`src/rtl/anita_scaler_pkg.sv`:
```
// Shared sizing helpers, status word layout and configuration check for the
// TURF scaler bank.
package anita_scaler_pkg;

    localparam int GATE_TIMEOUT_DEF = 34000000;
    localparam int STAT_TMO_BIT     = 0;
    localparam int STAT_SEQ_LSB     = 16;
    localparam int SEQ_W            = 16;

    function automatic int calc_nw(input int num_ch, input int width);
        return num_ch * width / 32;
    endfunction

    function automatic int calc_no(input int num_ch);
        return num_ch / 32;
    endfunction

    function automatic bit cfg_ok(input int num_ch, input int width, input int prescale);
        return (num_ch > 0) && (num_ch % 32 == 0) &&
               (width == 8 || width == 16 || width == 32) &&
               (prescale >= 0) && (prescale <= 8);
    endfunction

endpackage

```
`src/rtl/anita_scaler_ch.sv`:
```
// One scaler channel: rising-edge detect, prescaler, saturating counter and
// gate-latched hold/overflow registers.
module anita_scaler_ch #(
    parameter int WIDTH    = 16,
    parameter int PRESCALE = 0
) (
    input  logic             clk33_i,
    input  logic             rst_i,
    input  logic             trig,
    input  logic             gate,
    output logic [WIDTH-1:0] hold,
    output logic             ovf_hold
);

    localparam int PW = (PRESCALE > 0) ? PRESCALE : 1;

    logic             r1, r2;
    logic [PW-1:0]    presc;
    logic [WIDTH-1:0] count;
    logic             ovf;
    logic             trig_edge;
    logic             wrap;

    assign trig_edge = r1 & ~r2;
    assign wrap      = (PRESCALE == 0) || (presc == '1);

    always_ff @(posedge clk33_i) begin
        if (rst_i) begin
            r1       <= 1'b0;
            r2       <= 1'b0;
            presc    <= '0;
            count    <= '0;
            ovf      <= 1'b0;
            hold     <= '0;
            ovf_hold <= 1'b0;
        end else begin
            r1 <= trig;
            r2 <= r1;
            if (gate) begin
                hold     <= count;
                ovf_hold <= ovf;
                ovf      <= 1'b0;
                // an edge landing on the gate opens the new period
                if (PRESCALE == 0) begin
                    count <= WIDTH'(trig_edge);
                end else begin
                    count <= '0;
                    presc <= PW'(trig_edge);
                end
            end else if (trig_edge) begin
                if (PRESCALE != 0)
                    presc <= presc + 1'b1;
                if (wrap) begin
                    if (count == '1)
                        ovf <= 1'b1;
                    else
                        count <= count + 1'b1;
                end
            end
        end
    end

endmodule

```
`src/rtl/anita_scaler_bank.sv`:
```
// Scaler bank top: PPS/timeout gate, period and sequence tracking, NUM_CH
// channel instances and the registered 32-bit readout mux.
module anita_scaler_bank
    import anita_scaler_pkg::*;
#(
    parameter int NUM_CH       = 64,
    parameter int WIDTH        = 16,
    parameter int PRESCALE     = 0,
    parameter int GATE_TIMEOUT = GATE_TIMEOUT_DEF,
    parameter int ADDR_W       = 8
) (
    input  logic              clk33_i,
    input  logic              rst_i,
    input  logic [NUM_CH-1:0] trig_i,
    input  logic              pps_i,
    input  logic [ADDR_W-1:0] scal_addr_i,
    output logic [31:0]       scal_dat_o,
    output logic              upd_o
);

    localparam int NW     = calc_nw(NUM_CH, WIDTH);
    localparam int NO     = calc_no(NUM_CH);
    localparam int A_PER  = NW + NO;
    localparam int A_STAT = NW + NO + 1;
    localparam logic [31:0] TMO_LAST = 32'(GATE_TIMEOUT - 1);

    if (!cfg_ok(NUM_CH, WIDTH, PRESCALE)) begin : g_bad_cfg
        $error("anita_scaler_bank: illegal NUM_CH/WIDTH/PRESCALE");
    end

    logic [1:0]                   pps_r;
    logic                         pps_edge;
    logic                         gate;
    logic [31:0]                  tmo_cnt;
    logic [31:0]                  period;
    logic [31:0]                  period_hold;
    logic [SEQ_W-1:0]             seq;
    logic                         tmo_hold;
    logic [NUM_CH-1:0][WIDTH-1:0] hold;
    logic [NUM_CH-1:0]            ovf_hold;
    logic [NW-1:0][31:0]          hold_w;
    logic [NO-1:0][31:0]          ovf_w;
    logic [31:0]                  addr;
    logic [31:0]                  rd;

    assign pps_edge = pps_r[0] & ~pps_r[1];
    assign gate     = pps_edge | (tmo_cnt == TMO_LAST);

    // channel k sits at bit WIDTH*k of the flat hold vector, which is
    // exactly the word/lane packing seen on the readout bus
    assign hold_w = hold;
    assign ovf_w  = ovf_hold;

    for (genvar k = 0; k < NUM_CH; k++) begin : g_ch
        anita_scaler_ch #(
            .WIDTH    (WIDTH),
            .PRESCALE (PRESCALE)
        ) u_ch (
            .clk33_i  (clk33_i),
            .rst_i    (rst_i),
            .trig     (trig_i[k]),
            .gate     (gate),
            .hold     (hold[k]),
            .ovf_hold (ovf_hold[k])
        );
    end

    always_comb begin
        addr = 32'(scal_addr_i);
        rd   = '0;
        for (int i = 0; i < NW; i++)
            if (addr == 32'(i)) rd = hold_w[i];
        for (int i = 0; i < NO; i++)
            if (addr == 32'(NW + i)) rd = ovf_w[i];
        if (addr == 32'(A_PER))
            rd = period_hold;
        if (addr == 32'(A_STAT)) begin
            rd[STAT_SEQ_LSB +: SEQ_W] = seq;
            rd[STAT_TMO_BIT]          = tmo_hold;
        end
    end

    always_ff @(posedge clk33_i) begin
        if (rst_i) begin
            pps_r       <= '0;
            tmo_cnt     <= '0;
            period      <= '0;
            period_hold <= '0;
            seq         <= '0;
            tmo_hold    <= 1'b0;
            upd_o       <= 1'b0;
            scal_dat_o  <= '0;
        end else begin
            pps_r      <= {pps_r[0], pps_i};
            upd_o      <= gate;
            scal_dat_o <= rd;
            if (gate) begin
                tmo_cnt     <= '0;
                period_hold <= (period == '1) ? '1 : period + 1'b1;
                period      <= '0;
                seq         <= seq + 1'b1;
                tmo_hold    <= ~pps_edge;
            end else begin
                tmo_cnt <= tmo_cnt + 1'b1;
                if (period != '1)
                    period <= period + 1'b1;
            end
        end
    end

endmodule

```
`config.mk`:
```
export PLATFORM = asap7
export DESIGN_NAME = anita_scaler_bank
export DESIGN_NICKNAME = d
export VERILOG_FILES = /design/src/rtl/anita_scaler_pkg.sv /design/src/rtl/anita_scaler_ch.sv /design/src/rtl/anita_scaler_bank.sv
export SDC_FILE = /design/constraint.sdc
export NUM_CORES = 2
export LEC_CHECK = 0
export ABC_AREA = 1
export BUFFER_PORTS_ARGS = -buffer_cell BUFx4_ASAP7_75t_R
export CORE_MARGIN = 1
export CORE_UTILIZATION = 40
export CORNER = BC
export DETAILED_ROUTE_END_ITERATION = 7
export GPL_ROUTABILITY_DRIVEN = 0
export PLACE_DENSITY = 0.66
export SYNTH_ARGS = -nofsm -noshare
export SYNTH_HDL_FRONTEND = slang
export SYNTH_SLANG_ARGS = --single-unit
export TNS_END_PERCENT = 1
```
`constraint.sdc`:
```
# times in ps, capacitances in fF
create_clock -name clk33_i -period 360 [get_ports clk33_i]
set_input_delay 36 -clock clk33_i [delete_from_list [all_inputs] [get_ports clk33_i]]
set_output_delay 36 -clock clk33_i [all_outputs]
set_load 1 [all_outputs]
```
==> out/metrics.csv <==
metric,value,unit
outcome,"complete, but fails checks",
violations,setup timing,
cp_max_fo,7,
leakagePower,1090,nW
multiInputGateArea,709,sq um
clock_skew,10.4,ps
yosysUniqueCellTypes,42,
syn2layout_area_growth,9.93,%
r2r_slack,-24,ps
die-area,4160,sq um
synth_top_area_share,45.7,%
clkPwrFrac,45.7,%
via_count,103000,
dp.final_hpwl,28.3,mm
grt_pass1_vias,87800,
ys.flop_type,DFFHQNx1,
cts_buffers,134,
die_w,64.5,um
setup-violations-final,121,
grt_remaining_overflow,0,
crit_cells,22,
synth_top_area_cell,DFFHQNx1,
max_cap_viol_count,0,
synth_warnings,1,
synth_most_common_cell,DFFHQNx1,
grtUsageTotal,10.2,%
rsz0062_at_grt,yes,
hold_class,in2reg,
vias_per_cell,7.68,
r2r_start,period[0],
clockBufferDepth,4,
clock_latency,99,ps
grt_first_pass_wirelength,53.2,mm
dpl_cell_area,1610,sq um
cts-root-buf,BUFx16f,
drive_gt1_share,19.3,%
crit_end,period_hold[2],
synth_top_cells_by_area,"DFFHQNx1 46%, INVx1 6.4%, AND3x1 6.3%",
drt_wl_total,36.7,mm
cts_tree,built,
reg2reg_to,period_hold[2],
final_hold_viol_count,0,
switching_power,0.00449,W
worst-path-buf-inv,4,
clkTransAtPathRegs,14,ps
synth_commonest_cells,"2452 x DFFHQNx1, 2296 x INVx1, 1129 x AND3x1",
max_stage_delay,47,ps
fin_util,44.1,%
dp_slack,-55.6,ps
cp.required,440,ps
cpMostUsedCell,AND3x4,
drtAntennaViolNets,0,
period_share,107,%
rows,231,
crit_type,reg2reg,
stdcell_count,13300,
drt_iter0_markers,2221,
synthArstFlopShare,0,%
dp.cells,12700,
start_kind,flop,
h-tree-depth,4,
switching_share,21.2,%
diodes,0,
io_buffers,107,
crit_family,simple AND/OR/NAND/NOR gates,
regArea,715,sq um
p_seq_share,49.3,%
synthCells,11900,
path_cells,NOR2x2 > AND3x4 > INVx4 > NOR3x2 > AND3x4 > NAND2x2 > NOR2x2 > AND3x4 > INVx4 > NOR3x2 > AND2x4 > NAND2x2 > NOR2x2 > AND3x4 > AND3x4 > NAND2x2 > INVx2 > AND4x2 > NAND2x2 > BUFx6f > OA21x2 > OAI22x1,
cts.sinks,2452,
layout.nets,12600,
max_freq,2610,MHz
wl_per_cell,2.75,um
core_area,3900,sq um
maxSlewViolCount,0,
crit_start,period[0],
min_period,384,ps
ys_seq_elements,2452,
p_comb_share,5.0,%
final.setup.worst_slack,-23.7,ps
ff2ff_path_depth,22,
final_area,1720,sq um
io_pins,108,
maxSlewHeadroom,50.2,%
worst_pin_slew,159,ps
cell_internal_pwr,0.0166,W
synth_fp_nets,12000,
vdd_drop_max,7.26,mV
yosysSeqAreaShare,45.7,%
grt_max_degree,71,
cp.arrival,464,ps
fp.dieH,64.5,um
fillCellCount,18300,
drc,0,
syn_area,1560,sq um
syn_avg_cell_area,0.131,sq um
dr.pass1.iters,4,
crit_path_end_kind,flop,
p_per_area,12300,nW/um^2
cp_slowest_cell,DFFHQNx2,
initial_core_util,40.1,%
-- routing by layer --
metal / global-route usage (%) / part of all wire [%] / vias to the layer above / routed length (um)
M7: 0 / 0 / - / 0
M4: 1.98 / 8.3 / 355 / 3050
M3: 19.7 / 46 / 4599 / 17000
M6: 0 / 0.0082 / 0 / 3
M2: 26.7 / 44 / 57100 / 16000
M1: - / - / 40500 / -
M5: 1.33 / 1.9 / 2 / 688
-- flip-flops by register name, summed over array words and instances (netlist names), 32 cells and up --
register,cells
g_ch.u_ch.ovf_hold,64
g_ch.u_ch.ovf,64
g_ch.u_ch.r2,64
g_ch.u_ch.count,1024
period,32
period_hold,32
g_ch.u_ch.r1,64
tmo_cnt,32
scal_dat_o,32
g_ch.u_ch.hold,1024
-- worst reg2reg max path, stage delays in order (launching register included) --
cell,delay (ps)
DFFHQNx2,47
NOR2x2,11
AND3x4,22
INVx4,7
NOR3x2,9
AND3x4,22
NAND2x2,10
NOR2x2,10
AND3x4,22
INVx4,7
NOR3x2,9
AND2x4,17
NAND2x2,10
NOR2x2,12
AND3x4,21
AND3x4,20
NAND2x2,8
INVx2,7
AND4x2,28
NAND2x2,18
BUFx6f,23
OA21x2,22
OAI22x1,9
-- cell type report --
class	count	share of cell area (%)
sequential	2452	41.6
inverter	2300	5.87
clock inverter	33	0.236
multi-input combinational	6649	41.2
clock buffer	198	4.09
tap	695	1.18
timing repair buffer	1016	5.76
-- power by group through the flow --
| stage | Sequential, W | Combinational [W] | Clock (W) |
|---|---|---|---|
| after floorplan | 0.0107 | 0.000717 | 0 |
| after global placement | 0.0108 | 0.000966 | 0 |
| after detailed placement | 0.0108 | 0.000966 | 0 |
| after CTS | 0.0104 | 0.00106 | 0.00970 |
| after global routing | 0.0104 | 0.00111 | 0.00997 |
| final | 0.0104 | 0.00106 | 0.00966 |
-- how the worst min path moves through the flow --
stage                     depth (start not counted)                    from                      to  slack (ps)
after floorplan                                   1  g_ch[34].u_ch.ovf_hold  g_ch[34].u_ch.ovf_hold          33
after global placement                            1   g_ch[62].u_ch.hold[2]   g_ch[62].u_ch.hold[2]          34
after detailed placement                          1   g_ch[15].u_ch.hold[5]   g_ch[15].u_ch.hold[5]          34
after CTS                                         7              trig_i[11]        g_ch[11].u_ch.r1        0.04
after global routing                              7               trig_i[2]         g_ch[2].u_ch.r1          12
final                                             7               trig_i[5]         g_ch[5].u_ch.r1          22
-- cell families (layout without fill, tap and decap cells) --
group                  count (synthesis)  after routing  share of synthesized area (%)
AO/OA/AOI/OAI                       2661           2661                           20.3
XOR/XNOR                              72             72                          0.740
buffers and inverters               2846           3547                           9.00
flip-flops                          2452           2452                           45.7
AND/OR/NAND/NOR                     3916           3916                           24.2
-- metrics by stage --
| step | total power, W | setup TNS (ps) | hold WS (ps) |
|---|---|---|---|
| finish | 0.0211 | -1277 | 22.1 |
| global route | 0.0215 | -3777 | 12.4 |
| CTS | 0.0212 | -1127 | 0.0395 |
| detailed placement | 0.0117 | -3006 | 33.9 |
| global placement | 0.0117 | -2706 | 33.6 |
| floorplan | 0.0115 | -1409 | 32.6 |
-- cell usage in the layout, fill, tap and decap left out, types with 25 or more instances in the layout --
cell type | Yosys | routed
BUFx2 | 541 | 388
AOI21x1 | 163 | 163
AO22x1 | 676 | 676
OA211x2 | 76 | 76
BUFx24 | 0 | 130
OR4x1 | 31 | 31
INVx1 | 2296 | 2291
BUFx3 | 3 | 313
AO32x1 | 53 | 53
NAND3x1 | 219 | 219
AO21x1 | 559 | 559
NOR2x1 | 747 | 745
AOI22x1 | 51 | 51
XOR2x2 | 68 | 68
AND2x2 | 486 | 482
AND3x1 | 1129 | 1127
AOI221x1 | 40 | 40
NOR3x1 | 195 | 195
AND5x1 | 46 | 46
BUFx6f | 1 | 194
BUFx4 | 0 | 107
OAI21x1 | 87 | 87
BUFx4f | 1 | 29
OA21x2 | 470 | 470
BUFx12 | 0 | 25
OAI22x1 | 458 | 458
AND4x1 | 81 | 79
OR2x2 | 36 | 36
OR5x1 | 31 | 31
DFFHQNx1 | 2452 | 2451
NAND2x1 | 869 | 868
-- what timing repair did --
item / 4_1_cts / 5_1_grt
endpoints found under the hold margin: 92 / 0
setup endpoints to repair: 278 / 915
gates cloned: 1 / 0
resized for setup: 20 / 24
setup buffers: 1 / 3
hold buffers: 380 / 0
pin swaps: 19 / 20
Note: power is estimated with default switching activity, not from simulation.
